<file path="src/rtl/alu_arbiter_pkg.sv">
// Shared definitions for the two-requester ALU arbiter: fixed widths,
// opcode encodings, flag bit positions and the controller state encoding.
package alu_arbiter_pkg;

  localparam int DATA_W = 32;
  localparam int OP_W   = 8;
  localparam int FLAG_W = 6;
  localparam int NREQ   = 2;

  // Opcode encodings understood by the downstream ALU
  localparam logic [OP_W-1:0] OP_NOP = 8'h00;
  localparam logic [OP_W-1:0] OP_LD  = 8'h01;
  localparam logic [OP_W-1:0] OP_ADD = 8'h03;
  localparam logic [OP_W-1:0] OP_SUB = 8'h04;
  localparam logic [OP_W-1:0] OP_AND = 8'h05;
  localparam logic [OP_W-1:0] OP_OR  = 8'h06;
  localparam logic [OP_W-1:0] OP_XOR = 8'h07;
  localparam logic [OP_W-1:0] OP_NOT = 8'h08;
  localparam logic [OP_W-1:0] OP_SL  = 8'h09;
  localparam logic [OP_W-1:0] OP_SR  = 8'h0A;

  // Bit positions inside the {z,n,c,v,s,h} flag vector
  localparam int FLAG_Z = 5;
  localparam int FLAG_N = 4;
  localparam int FLAG_C = 3;
  localparam int FLAG_V = 2;
  localparam int FLAG_S = 1;
  localparam int FLAG_H = 0;

  typedef enum logic [1:0] {
    ST_IDLE  = 2'd0,
    ST_ISSUE = 2'd1,
    ST_RESP  = 2'd2
  } state_e;

  // True for every opcode the ALU can execute (LD and ADD..SR; 02 is a hole)
  function automatic logic op_supported(input logic [OP_W-1:0] op);
    return (op == OP_LD) || ((op >= OP_ADD) && (op <= OP_SR));
  endfunction

endpackage

</file>
<file path="src/rtl/rr_arbiter2.sv">
// Two-way round-robin arbiter. The pointer names the requester that wins a
// tie; it moves to the other requester only when a grant is actually taken.
module rr_arbiter2
  import alu_arbiter_pkg::*;
(
  input  logic            clk,
  input  logic            rst,
  input  logic [NREQ-1:0] req,
  input  logic            accept,
  output logic [NREQ-1:0] grant,
  output logic            grant_id
);

  logic prio_q;
  logic prio_d;

  // Pick the winner: a lone requester wins outright, a tie goes to the pointer
  always_comb begin
    grant_id = 1'b0;
    grant    = 2'b00;
    if (req == 2'b11) begin
      grant_id = prio_q;
    end else if (req[1]) begin
      grant_id = 1'b1;
    end
    if (req != 2'b00) begin
      grant = grant_id ? 2'b10 : 2'b01;
    end
  end

  // After a taken grant, favour the requester that was just passed over
  always_comb begin
    prio_d = prio_q;
    if (accept) begin
      prio_d = ~grant_id;
    end
  end

  // Pointer register; reset favours requester 0
  always_ff @(posedge clk) begin
    if (rst) begin
      prio_q <= 1'b0;
    end else begin
      prio_q <= prio_d;
    end
  end

endmodule

</file>
<file path="src/rtl/alu_arbiter.sv">
// Shares one external ALU between two requesters. One transaction is in
// flight at a time: IDLE grants and latches a request, ISSUE drives the ALU
// for exactly one cycle, RESP holds the captured result until the owner
// takes it. Unsupported opcodes skip the ALU and answer with an error.
module alu_arbiter
  import alu_arbiter_pkg::*;
(
  input  logic                   clk,
  input  logic                   rst,
  input  logic [NREQ-1:0]        req_valid,
  output logic [NREQ-1:0]        req_ready,
  input  logic [NREQ*DATA_W-1:0] req_a,
  input  logic [NREQ*DATA_W-1:0] req_b,
  input  logic [NREQ*OP_W-1:0]   req_op,
  output logic [NREQ-1:0]        rsp_valid,
  input  logic [NREQ-1:0]        rsp_ready,
  output logic [DATA_W-1:0]      rsp_data,
  output logic [FLAG_W-1:0]      rsp_flags,
  output logic                   rsp_err,
  output logic [DATA_W-1:0]      alu_a,
  output logic [DATA_W-1:0]      alu_b,
  output logic [OP_W-1:0]        alu_op,
  input  logic [DATA_W-1:0]      alu_out,
  input  logic [FLAG_W-1:0]      alu_flags,
  output logic                   busy
);

  state_e              state_q, state_d;
  logic [DATA_W-1:0]   a_q, a_d;
  logic [DATA_W-1:0]   b_q, b_d;
  logic [OP_W-1:0]     op_q, op_d;
  logic                id_q, id_d;
  logic [DATA_W-1:0]   rsp_data_q, rsp_data_d;
  logic [FLAG_W-1:0]   rsp_flags_q, rsp_flags_d;
  logic                rsp_err_q, rsp_err_d;

  logic [NREQ-1:0]     arb_grant;
  logic                arb_id;
  logic                accept;
  logic [DATA_W-1:0]   sel_a;
  logic [DATA_W-1:0]   sel_b;
  logic [OP_W-1:0]     sel_op;

  rr_arbiter2 u_rr (
    .clk      (clk),
    .rst      (rst),
    .req      (req_valid),
    .accept   (accept),
    .grant    (arb_grant),
    .grant_id (arb_id)
  );

  // Only an idle, out-of-reset controller offers a grant
  always_comb begin
    req_ready = 2'b00;
    if ((state_q == ST_IDLE) && !rst) begin
      req_ready = arb_grant;
    end
  end

  assign accept = |(req_valid & req_ready);

  // Operand mux for the granted requester
  always_comb begin
    sel_a  = arb_id ? req_a[2*DATA_W-1:DATA_W] : req_a[DATA_W-1:0];
    sel_b  = arb_id ? req_b[2*DATA_W-1:DATA_W] : req_b[DATA_W-1:0];
    sel_op = arb_id ? req_op[2*OP_W-1:OP_W]    : req_op[OP_W-1:0];
  end

  // Controller next state and datapath register updates
  always_comb begin
    state_d     = state_q;
    a_d         = a_q;
    b_d         = b_q;
    op_d        = op_q;
    id_d        = id_q;
    rsp_data_d  = rsp_data_q;
    rsp_flags_d = rsp_flags_q;
    rsp_err_d   = rsp_err_q;
    case (state_q)
      ST_IDLE: begin
        if (accept) begin
          a_d  = sel_a;
          b_d  = sel_b;
          op_d = sel_op;
          id_d = arb_id;
          if (op_supported(sel_op)) begin
            state_d = ST_ISSUE;
          end else begin
            // No ALU issue: answer immediately with a zeroed error response
            state_d     = ST_RESP;
            rsp_data_d  = '0;
            rsp_flags_d = '0;
            rsp_err_d   = 1'b1;
          end
        end
      end
      ST_ISSUE: begin
        // The ALU settled on the negedge inside this cycle
        rsp_data_d  = alu_out;
        rsp_flags_d = alu_flags;
        rsp_err_d   = 1'b0;
        state_d     = ST_RESP;
      end
      ST_RESP: begin
        if (rsp_ready[id_q]) begin
          state_d = ST_IDLE;
        end
      end
      default: begin
        state_d = ST_IDLE;
      end
    endcase
  end

  // State and datapath registers; reset clears everything visible
  always_ff @(posedge clk) begin
    if (rst) begin
      state_q     <= ST_IDLE;
      a_q         <= '0;
      b_q         <= '0;
      op_q        <= OP_NOP;
      id_q        <= 1'b0;
      rsp_data_q  <= '0;
      rsp_flags_q <= '0;
      rsp_err_q   <= 1'b0;
    end else begin
      state_q     <= state_d;
      a_q         <= a_d;
      b_q         <= b_d;
      op_q        <= op_d;
      id_q        <= id_d;
      rsp_data_q  <= rsp_data_d;
      rsp_flags_q <= rsp_flags_d;
      rsp_err_q   <= rsp_err_d;
    end
  end

  // Output decode: ALU opcode only during ISSUE, response bit only for the owner
  always_comb begin
    alu_a     = a_q;
    alu_b     = b_q;
    alu_op    = (state_q == ST_ISSUE) ? op_q : OP_NOP;
    rsp_valid = 2'b00;
    if (state_q == ST_RESP) begin
      rsp_valid = id_q ? 2'b10 : 2'b01;
    end
    rsp_data  = rsp_data_q;
    rsp_flags = rsp_flags_q;
    rsp_err   = rsp_err_q;
    busy      = (state_q != ST_IDLE);
  end

endmodule

</file>
<file path="config.mk">
export PLATFORM = ihp-sg13g2
export DESIGN_NAME = alu_arbiter
export DESIGN_NICKNAME = d
export VERILOG_FILES = /design/src/rtl/alu_arbiter_pkg.sv /design/src/rtl/rr_arbiter2.sv /design/src/rtl/alu_arbiter.sv
export SDC_FILE = /design/constraint.sdc
export NUM_CORES = 1
export LEC_CHECK = 0
export BUFFER_PORTS_ARGS = -buffer_cell sg13g2_buf_2
export CAP_MARGIN = 15
export CORE_ASPECT_RATIO = 0.6
export CORE_MARGIN = 22
export CORE_UTILIZATION = 40
export CTS_CLUSTER_SIZE = 7
export DETAILED_ROUTE_END_ITERATION = 12
export PLACE_DENSITY = 0.76
export SETUP_SLACK_MARGIN = 0.15
export SYNTH_ARGS = -nofsm -noshare
export SYNTH_HDL_FRONTEND = slang
export SYNTH_SLANG_ARGS = --single-unit
</file>
<file path="constraint.sdc">
create_clock -name clk -period 2.32 [get_ports clk]
set_clock_uncertainty 0.2 [all_clocks]
set_input_delay 0.348 -clock clk [delete_from_list [all_inputs] [get_ports clk]]
set_output_delay 0.348 -clock clk [all_outputs]
set_load 0.005 [all_outputs]
</file>
======== Word level (Yosys, flattened, before mapping) ========
Cells that the tools add are included.
storage, ports and cells
  bits in read-only memories .............. 0
  bits in latches ......................... 0
  RAM bits ................................ 0
  register bits ........................... 115
  memories kept ........................... 0
cells by class
  $lt $le $gt $ge ......................... 3
  reduce and logical (&&, ||, !) cells .... 12
  add/sub/neg operators ................... 0
  bitwise operators ....................... 2
  div/mod/pow operators ................... 0
  mux-type cells .......................... 26
  $mul .................................... 0
  eq/ne operators ......................... 7
  shift operators ......................... 0
operator list
  kind                                                               number
  two-way mux 32 bit                                                 4
  one-hot mux 32 bit (2 select lines)                                1
  two-way mux 2 bit                                                  8
  two-way mux 8 bit                                                  2
  two-way mux 6 bit                                                  2
  one-hot mux 6 bit (2 select lines)                                 1
  equality test 8 x 1 -> 1 bit, second input constant                1
  greater-or-equal comparator 8 x 2 -> 1 bit, second input constant  1
  <= comparator 8 x 4 -> 1 bit, second input constant                1
  two-way mux 1 bit                                                  6
  != test 2 bit, second input constant                               3
  one-hot mux 2 bit (3 select lines)                                 1
  nonzero test 2 bit                                                 3
  equality test 2 bit, second input constant                         2
  AND reduction 2 bit                                                2
  AND reduction 3 bit                                                1
  bitwise AND 2 bit                                                  1
  equality test 2 x 1 -> 1 bit, second input constant                1
  logical AND 1 bit                                                  2
  zero test 2 bit                                                    1
  less-than comparator 1 x 2 -> 1 bit, second input constant         1
  one-hot mux 1 bit (2 select lines)                                 1
  OR reduction 2 bit                                                 1
  zero test 1 bit                                                    1
  2 further kinds                                                    2

======== Depth between registers and ports, before layout ========
Gate-level depths: netlist of the first run.
  depth in word-level cells ............... 9
  mapped depth ............................ 8

======== By module ========
Synthesis of the first run repeated with hierarchy kept, for this count alone.
second synthesis, totals
  cell total of the unflattened synthesis .. 757
  area, all modules ....................... 11271.4 sq um
by module, submodules not included
  module       instances  area an instance (sq um)  cells each  seq. area each (sq um)
  alu_arbiter  1          11140.7                   746         5584.7
  rr_arbiter2  1          130.6                     11          49.0

======== Worst setup path before layout of the first run ========
No wires, ideal clock.
  path kind ............................... input -> register
  from .................................... input port req_valid[1]
  to ...................................... register rsp_data_q[25] (netlist: rsp_data[25])
  required time ........................... 2.003 ns
  library setup time ...................... 0.117 ns
  stages on the path ...................... 7
  slack ................................... 0.941 ns
  arrival time ............................ 1.063 ns
  cell sequence ........................... inv_1 > nor4_1 > a22oi_1 > o21ai_1 > buf_8 > buf_16 > a21o_1
on the way
  cells in the longest elaborated chain, start to end .. 9
ends and longest elaborated chain
  what                                                                                line                source
  from (decl)                                                                         alu_arbiter.sv:10   input logic [NREQ-1:0] req_valid,
  branches (longest 8 deep; another with greater-or-equal comparator 8 x 2 -> 1 bit)  --
  AND reduction 3 bit (no line) *                                                     --
  to (signal assigned)                                                                alu_arbiter.sv:133  rsp_data_q <= rsp_data_d;
  to (decl)                                                                           alu_arbiter.sv:33   logic [DATA_W-1:0] rsp_data_q, rsp_data_d;
Every way passes the cells marked *.
A chain may end at the register's enable or synchronous reset.

======== Final worst setup path of the first run ========
  from .................................... input port rst
  to ...................................... output port req_ready[1]
on the way
  cells in the longest elaborated chain, start to end .. 3
ends and longest elaborated chain
  what               line               source
  from (decl)        alu_arbiter.sv:9   input logic rst,
  zero test 1 bit    alu_arbiter.sv:56  if ((state_q == ST_IDLE) && !rst) begin
  logical AND 1 bit  alu_arbiter.sv:56
  two-way mux 2 bit  alu_arbiter.sv:56
  to (decl)          alu_arbiter.sv:11  output logic [NREQ-1:0] req_ready,
No other way between the ends.

==> results of run 1 <==
worst paths after layout:
| path | from | endpoint | slack (ns) | cells past startpoint |
|---|---|---|---|---|
| worst min-delay path | alu_out[7] | rsp_data[7] | 0.02 | 3 |
| worst max register to register | state_q[1] | alu_a[4] | 0.50 | 8 |
| worst max-delay path | rst | req_ready[1] | 0.32 | 6 |
| worst min register to register | alu_a[7] | alu_a[7] | 0.09 | 2 |
worst max-delay path, stage by stage:
cell and delay (ns):
dlygate4sd3_1 0.37, buf_2 0.10, buf_1 0.15, nor3_2 0.24, buf_8 0.15, buf_2 0.08
per-stage QoR:
stage	std cells	setup WS, ns	cell area (um2)	utilization [%]
after CTS	1124	0.2088	16090	64.13
after global routing	1126	0.2065	16130	64.29
after global placement	1023	0.2638	13870	55.32
final	1126	0.3182	16130	64.29
after detailed placement	1023	0.3483	13870	55.32
after floorplan	692	0.9408	11160	-
logic make-up after synthesis:
group                  synth area share (%)
AOI/OAI and AO/OA                     14.35
buffers and inverters                 6.077
DFF                                   54.53
muxes                                 4.917
other                               0.07025
and+or+nand+nor                       20.06
routing by layer:
metal   up-vias  track usage [%]  share of wire (%)
Metal1     3048                -                  -
Metal2     2628            22.67                 53
Metal3       87            15.88                 45
Metal4        7                0                1.8
Metal5        -                0              0.074
power groups by stage:
stage | sequential (W) | clock, W | combinational (W)
3_3_place_gp | 0.00288 | 0 | 0.000498
4_1_cts | 0.00286 | 0.00290 | 0.000549
3_5_place_dp | 0.00288 | 0 | 0.000504
5_1_grt | 0.00287 | 0.00300 | 0.000610
6_report | 0.00286 | 0.00287 | 0.000557
2_1_floorplan | 0.00288 | 0 | 0.000272
repair_timing:
item / CTS / global route
endpoints found under the setup margin: 0 / 3
endpoints found under the hold margin: 37 / 1
hold buffers: 39 / 1
setup buffers: 0 / 1
registers in the layout (all words and copies together), names as in the netlist, 2 cells and up:
register   flops
alu_b         32
alu_a         32
state_q        2
op_q           8
rsp_data      32
rsp_flags      6
synth_stat cells, drive strengths merged, types with 2 or more instances:
library cell / number
a21o: 40
a21oi: 50
a22oi: 45
and2: 48
buf: 47
dfrbpq: 115
inv: 5
mux2: 28
nand2: 47
nor2: 59
nor2b: 41
nor3: 38
nor4: 2
o21ai: 3
or2: 6
final cells by class:
| class | count | area (um2) |
|---|---|---|
| clock inverter | 13 | 70.76 |
| sequential | 115 | 5634 |
| inverter | 5 | 27.22 |
| clock buffer | 49 | 1504 |
| multi-input combinational | 410 | 4064 |
| timing repair buffer | 419 | 3992 |
| tie | 115 | 834.6 |
| fill | 1308 | 8956 |
==> impl_metrics.toml, run 1 <==
[timing]
grt_setup_unrepaired = "false"
slew-limit-headroom_pct = 89.43
drv_slew = 0
drv_fanout = 1
hold_violations = 0
final.min_clock_period_ns = 2.002
setup_viol = 0
worst_slew_pin_slew_ns = 0.2649
hold_slack_ns = 0.01764
timing.fmax_mhz = 499.5
tns_ns = 0
finalCritPeriodShare_pct = 86.29

[yosys]
synth.distinct_cells = 27
ys.flop_type = "dfrbpq_1"
synth-seq-cells = 115
synth_top_area_share_pct = 54.53
yosysSeqAreaShare_pct = 54.53
syn_avg_cell_area_um2 = 17.88
synthTopCellsByArea = "dfrbpq_1 55%, a21o_1 4.9%, mux2_1 4.9%, a22oi_1 4.7%, a21oi_1 4.3%"
yosysWarnings = 1
synth_area_leader_cell = "dfrbpq_1"
synth_area_um2 = 10330
synth_cells = 578

[floorplan]
die_area_um2 = 42380
fp.dieW_um = 251.5
io_pins = 304
taps = 0
initial_core_util_pct = 41.20
die_h_um = 168.5
coreArea_um2 = 25080
num_rows = 32

[placement]
gp_congestion = 0.6077
hpwl_um = 24980
io_buffers = 303

[power]
p_sw_w = 0.001126
vdd_drop_max_mv = 4.232
power_w = 0.006293
p_sw_share_pct = 17.89
combPwrFrac_pct = 8.8
powerDensity_nw_per_um2 = 390.2
power.share.sequential_pct = 45.5
p_leak_nw = 676.3
intPower_w = 0.005167
p_clk_share_pct = 45.7

[final_layout]
nets = 1303
layout-drive-gt1-share_pct = 32.33
area_growth_pct = 56.07
final_cell_mix = "306 x buf_2, 115 x dfrbpq_1, 115 x tiehi"
diodes = 0
layout_commonest_cell = "buf_2"

[global_routing]
antenna_found_initial = 0
grt_pass1_wl_um = 44960
grt_pass1_vias = 6297
track_usage_pct = 9.468
overflow = 0
grt_max_degree = 17

[route]
wirelength_um = 30980
vias = 5770
drtPass1Iterations = 4
route.detailed.drc = 0
wl_per_cell_um = 27.51
ant_nets = 0
drt_iter0_drc = 226
dr_wl_metal3_um = 14080
dr_wl_metal4_um = 545
viasPerCell = 5.124
wl_metal2_um = 16320

[clock_network]
cts.path.max_buffers = 3
root_buffer = "buf_8"
htreeDepth = 5
clock_sinks = 115
clk_latency_ns = 0.36
cts_tree = "built"
clkSlewWorstSetupHoldPaths_ns = 0.02
cts_made_buffers = 49
cts-resized-gates = 0

[worst_hold_path]
hp-class = "in -> reg"

[flow_run]
cap_violations = 0

[outcome]
violations = "max-fanout violations"
status = "finished with violations"

[critical_path]
arrival_ns = 1.45
critPathMaxFanout = 8
crit_required_ns = 1.77
start_kind = "input pin"
worst_setup_path_end_kind = "primary output"
critical_path_class = "in -> out"
No activity file was read; power rests on OpenSTA's default activity.
==> inputs of run 2 (changes only) <==
--- a/config.mk
+++ b/config.mk
@@ -5,6 +5,7 @@
 export SDC_FILE = /design/constraint.sdc
 export NUM_CORES = 1
 export LEC_CHECK = 0
+export ABC_AREA = 1
 export BUFFER_PORTS_ARGS = -buffer_cell sg13g2_buf_2
 export CAP_MARGIN = 15
 export CORE_ASPECT_RATIO = 0.6
@@ -12,7 +13,7 @@
 export CORE_UTILIZATION = 40
 export CTS_CLUSTER_SIZE = 7
 export DETAILED_ROUTE_END_ITERATION = 12
-export PLACE_DENSITY = 0.76
+export PLACE_DENSITY = 0.75
 export SETUP_SLACK_MARGIN = 0.15
 export SYNTH_ARGS = -nofsm -noshare
 export SYNTH_HDL_FRONTEND = slang
==> impl_metrics.toml, run 2 <==
[route]
route.detailed.drc = 0
drt_iter0_drc = 209
ant_nets = 0
viasPerCell = 5.057
vias = 6174
drtPass1Iterations = 4
wl_per_cell_um = 25.78
wirelength_um = 31480

[floorplan]
die_h_um = 171.6
die_area_um2 = 44050
coreArea_um2 = 26460
io_pins = 304
initial_core_util_pct = 41.03
fp.dieW_um = 256.7
taps = 0
num_rows = 33

[timing]
finalCritPeriodShare_pct = 85.70
tns_ns = 0
drv_fanout = 1
timing.fmax_mhz = 503.0
drv_slew = 0
setup_slack_ns = 0.3318
slew-limit-headroom_pct = 90.36
grt_setup_unrepaired = "false"
setup_viol = 0
hold_violations = 0
worst_slew_pin_slew_ns = 0.2418
final.min_clock_period_ns = 1.988

[yosys]
synth_cells = 695
synth_area_um2 = 10860
synth-compound-area-share_pct = 16.70
yosysSeqAreaShare_pct = 51.90
syn_avg_cell_area_um2 = 15.62
synth_comb_area_leader = "simple AND/OR/NAND/NOR gates"
ys_top_cells_by_count = "123 x nand2_1, 115 x dfrbpq_1, 114 x a21oi_1, 46 x nand3_1, 45 x a22oi_1"
synth_mux_area_share_pct = 0
synth_area_leader_cell = "dfrbpq_1"
synth-seq-cells = 115
synthTopCellsByArea = "dfrbpq_1 52%, a21oi_1 9.5%, nand2_1 8.2%, a22oi_1 4.5%, nand2_2 3.9%"
yosysMostFrequentCell = "nand2_1"
ys.flop_type = "dfrbpq_1"
yosysWarnings = 1
yosys.area_share.simple_pct = 22.90
synth_top_area_share_pct = 51.90
synth-xor-area-share_pct = 0
synth.distinct_cells = 24

[clock_network]
cts_setup_buffers = 0
htreeDepth = 5
clock_sinks = 115
clkSlewWorstSetupHoldPaths_ns = 0.02
clk_latency_ns = 0.36
cts_made_buffers = 49
cts_tree = "built"
cts.path.max_buffers = 3
root_buffer = "buf_8"

[final_layout]
fillers = 1459
diodes = 0
nets = 1398
layout_commonest_cell = "buf_2"
final_cell_mix = "305 x buf_2, 123 x nand2_1, 115 x dfrbpq_1, 115 x tiehi, 114 x a21oi_1"
fin_area_um2 = 16310
area_growth_pct = 50.22
layout-drive-gt1-share_pct = 34.15

[outcome]
violations = "max-fanout violations"
status = "finished with violations"

[placement]
dp_slack_ns = 0.1676
dpl_cell_area_um2 = 14360
io_buffers = 303
hpwl_um = 25760
gp_congestion = 0.6196

[critical_path]
crit_required_ns = 2.36
arrival_ns = 2.02
critPathMaxFanout = 7
start_kind = "flop"
reg2reg_depth = 15
rrSetupSlack_ns = 0.33
worst_setup_path_end_kind = "flop"
critical_path_class = "reg -> reg"

[power]
p_clk_share_pct = 42.4
p_leak_nw = 745.0
power.share.sequential_pct = 44.8
p_sw_share_pct = 19.74
powerDensity_nw_per_um2 = 415.9
combPwrFrac_pct = 12.9
p_sw_w = 0.001339
intPower_w = 0.005443
power_w = 0.006783
vdd_drop_max_mv = 12.71

[worst_hold_path]
hp-class = "in -> reg"
hold_depth = 3

[global_routing]
track_usage_pct = 9.209
overflow = 0
antenna_found_initial = 0
grt_max_degree = 17
grt_pass1_vias = 6421
grt_pass1_wl_um = 45480

[flow_run]
cap_violations = 0
-- run 2: cell types whose count changed in the layout (fill, tap and decap cells not counted), sizes merged, moves of 32 or more --
cell	delta
nor2	-32
a21oi	+64
nor3	-35
nand3	+45
inv	+38
and2	-48
nand2	+115
a21o	-40
-- run 2: power groups by stage --
stage	clock, W	sequential, W	combinational (W)
6_report	0.00287	0.00304	0.000872
5_1_grt	0.00301	0.00305	0.000965
3_3_place_gp	0	0.00305	0.000830
2_1_floorplan	0	0.00305	0.000478
3_5_place_dp	0	0.00306	0.000847
4_1_cts	0.00291	0.00304	0.000874
-- run 2: cells by family after synthesis --
group | count (synthesis)
simple gates | 287
compound gates | 191
other cells | 1
flops | 115
buf+inv | 101
-- run 2: layout make-up --
cell class                      instances  area [um2]  area share (%)
Sequential cell                       115        5634           34.54
Clock inverter                         13       70.76          0.4339
Inverter                               43       243.1           1.491
Timing Repair Buffer                  408        3723           22.83
Tie cell                              115       834.6           5.117
Clock buffer                           49        1504           9.222
Multi-Input combinational cell        478        4300           26.37
-- run 2: metal layers --
layer	global-route usage, %	vias up	wire length [um]
Metal5	0	-	0
Metal4	0.08149	0	734
Metal3	15.07	123	14020
Metal2	22.59	2721	16730
Metal1	-	3330	-
-- run 2: worst paths after layout --
path | startpoint | endpoint
setup reg to reg | u_rr.prio_q | rsp_data[12]
hold / removal | req_a[31] | alu_a[31]
hold reg to reg | rsp_data[26] | rsp_data[26]
setup / recovery | u_rr.prio_q | rsp_data[12]
-- run 2: stage by stage --
stage	hold slack, ns	instances	utilization [%]
6_report	0.02046	1221	61.63
5_1_grt	0.00001255	1221	61.63
4_1_cts	0.0006043	1219	61.50
3_5_place_dp	0.08029	1136	54.25
3_3_place_gp	0.07794	1136	54.25
2_1_floorplan	0.06927	809	-
-- run 2: critical path: stages (launching register included) --
cell	delay, ns
dfrbpq_1	0.19
inv_2	0.03
nand2_2	0.08
nand2_2	0.09
buf_1	0.16
nand2b_1	0.08
nand2_1	0.06
nand2_1	0.06
nor3_1	0.10
nand3_1	0.18
buf_1	0.16
buf_1	0.14
buf_1	0.16
nand3_1	0.06
nand2_1	0.05
nor2_1	0.05
-- run 2: timing repair --
item / 4_1_cts / 5_1_grt
endpoints found under the hold margin: 20 / 2
resized for setup: 0 / 1
hold buffers: 21 / 2
endpoints found under the setup margin: 0 / 1
==> inputs of run 3 (changes only) <==
--- a/config.mk
+++ b/config.mk
@@ -14,6 +14,7 @@
 export CTS_CLUSTER_SIZE = 7
 export DETAILED_ROUTE_END_ITERATION = 12
 export PLACE_DENSITY = 0.75
+export RECOVER_POWER = 100
 export SETUP_SLACK_MARGIN = 0.15
 export SYNTH_ARGS = -nofsm -noshare
 export SYNTH_HDL_FRONTEND = slang
==> impl_metrics.toml, run 3 (same netlist as run 2, synthesis figures left out) <==
[outcome]
status = "finished with violations"
violations = "max-fanout violations"

[timing]
hold_violations = 0
timing.fmax_mhz = 491.8
grt_setup_unrepaired = "false"
worst_slew_pin_slew_ns = 0.2394
tns_ns = 0
setup_slack_ns = 0.2868
final.min_clock_period_ns = 2.033
setup_viol = 0
hold_slack_ns = 0.02039
drv_fanout = 1
slew-limit-headroom_pct = 90.45
finalCritPeriodShare_pct = 87.64
drv_slew = 0

[global_routing]
grt_pass1_vias = 6421
overflow = 0
grt_pass1_wl_um = 45480
antenna_found_initial = 0
track_usage_pct = 9.209
grt_max_degree = 17

[clock_network]
cts_tree = "built"
cts.path.max_buffers = 3
root_buffer = "buf_8"
clk_latency_ns = 0.36
clock_sinks = 115
htreeDepth = 5
cts_made_buffers = 49
clkSlewWorstSetupHoldPaths_ns = 0.03
cts_setup_buffers = 0

[final_layout]
final_cell_mix = "196 x buf_1, 189 x buf_2, 140 x nand2_1"
fin_area_um2 = 16020
nets = 1398
layout_commonest_cell = "buf_1"
diodes = 0
area_growth_pct = 47.59
layout-drive-gt1-share_pct = 23.01

[floorplan]
die_area_um2 = 44050
die_h_um = 171.6
io_pins = 304
initial_core_util_pct = 41.03
taps = 0
coreArea_um2 = 26460
num_rows = 33
fp.dieW_um = 256.7

[critical_path]
worst_setup_path_end_kind = "flop"
critPathMaxFanout = 8
start_kind = "flop"
critical_path_class = "reg -> reg"
crit_required_ns = 2.36
arrival_ns = 2.07

[route]
wirelength_um = 31450
drt_iter0_drc = 230
route.detailed.drc = 0
wl_per_cell_um = 25.76
vias = 6185
ant_nets = 0
drtPass1Iterations = 4
viasPerCell = 5.066

[power]
vdd_drop_max_mv = 14.49
p_leak_nw = 740.7
powerDensity_nw_per_um2 = 419.4

[worst_hold_path]
hp-class = "in -> reg"

[flow_run]
cap_violations = 0

[placement]
gp_congestion = 0.6196
dpl_cell_area_um2 = 14360
dp_slack_ns = 0.1676
io_buffers = 303
hpwl_um = 25760
## run 3: cell count changes in the layout (fill, tap and decap cells not counted)
| cell | previous run | this run |
|---|---|---|
| buf_1 | 80 | 196 |
| buf_2 | 305 | 189 |
| inv_1 | 53 | 54 |
| inv_4 | 1 | 0 |
| nand2_1 | 123 | 140 |
| nand2_2 | 39 | 22 |
| nor2_1 | 25 | 27 |
| nor2_2 | 2 | 0 |
## run 3: report_power, final
part / switching [W] / internal, W
Combinational: 0.000444 / 0.000373
Sequential: 0.0000668 / 0.00297
Clock: 0.000813 / 0.00206
## run 3: routing by layer
layer   part of all wire, %  routed length, um  up-vias  track usage [%]
Metal4                  1.6                501        0          0.08149
Metal3                   45              14020      102            15.07
Metal2                   54              16920     2752            22.59
Metal5                    0                  0        -                0
Metal1                    -                  -     3331                -
## run 3: cell type report
class	instances	area [um2]
Clock buffer	49	1504
Fill cell	1533	10440
Clock inverter	13	70.76
Timing Repair Buffer	408	3513
Sequential cell	115	5634
Multi-Input combinational cell	478	4231
Tie cell	115	834.6
Inverter	43	237.7
## run 3: final timing paths
path	slack (ns)	cells past startpoint	startpoint	to
setup reg to reg	0.29	10	u_rr.prio_q	alu_a[15]
hold / removal	0.02	3	req_a[39]	alu_a[7]
setup / recovery	0.29	10	u_rr.prio_q	alu_a[15]
hold reg to reg	0.08	2	rsp_data[26]	rsp_data[26]
## run 3: through the flow
stage | cells | utilization (%) | total power, W
after global routing | 1221 | 60.55 | 0.006975
after floorplan | 809 | - | 0.003526
final | 1221 | 60.55 | 0.006721
after detailed placement | 1136 | 54.25 | 0.003906
after global placement | 1136 | 54.25 | 0.003881
after CTS | 1219 | 61.50 | 0.006825
## run 3: what timing repair did
item,in CTS,in global routing
hold buffers,21,2
hold endpoints to repair,20,2
setup endpoints to repair,0,1
gates resized for setup,0,1
## run 3: worst max-delay path, stage by stage (launching register included)
cell and delay, ns:
dfrbpq_1 0.20, inv_2 0.04, nand2_2 0.05, nand2_1 0.17, nor3_2 0.11, buf_1 0.19
buf_2 0.19, buf_1 0.19, a22oi_1 0.11, dlygate4sd3_1 0.41, a21oi_1 0.06
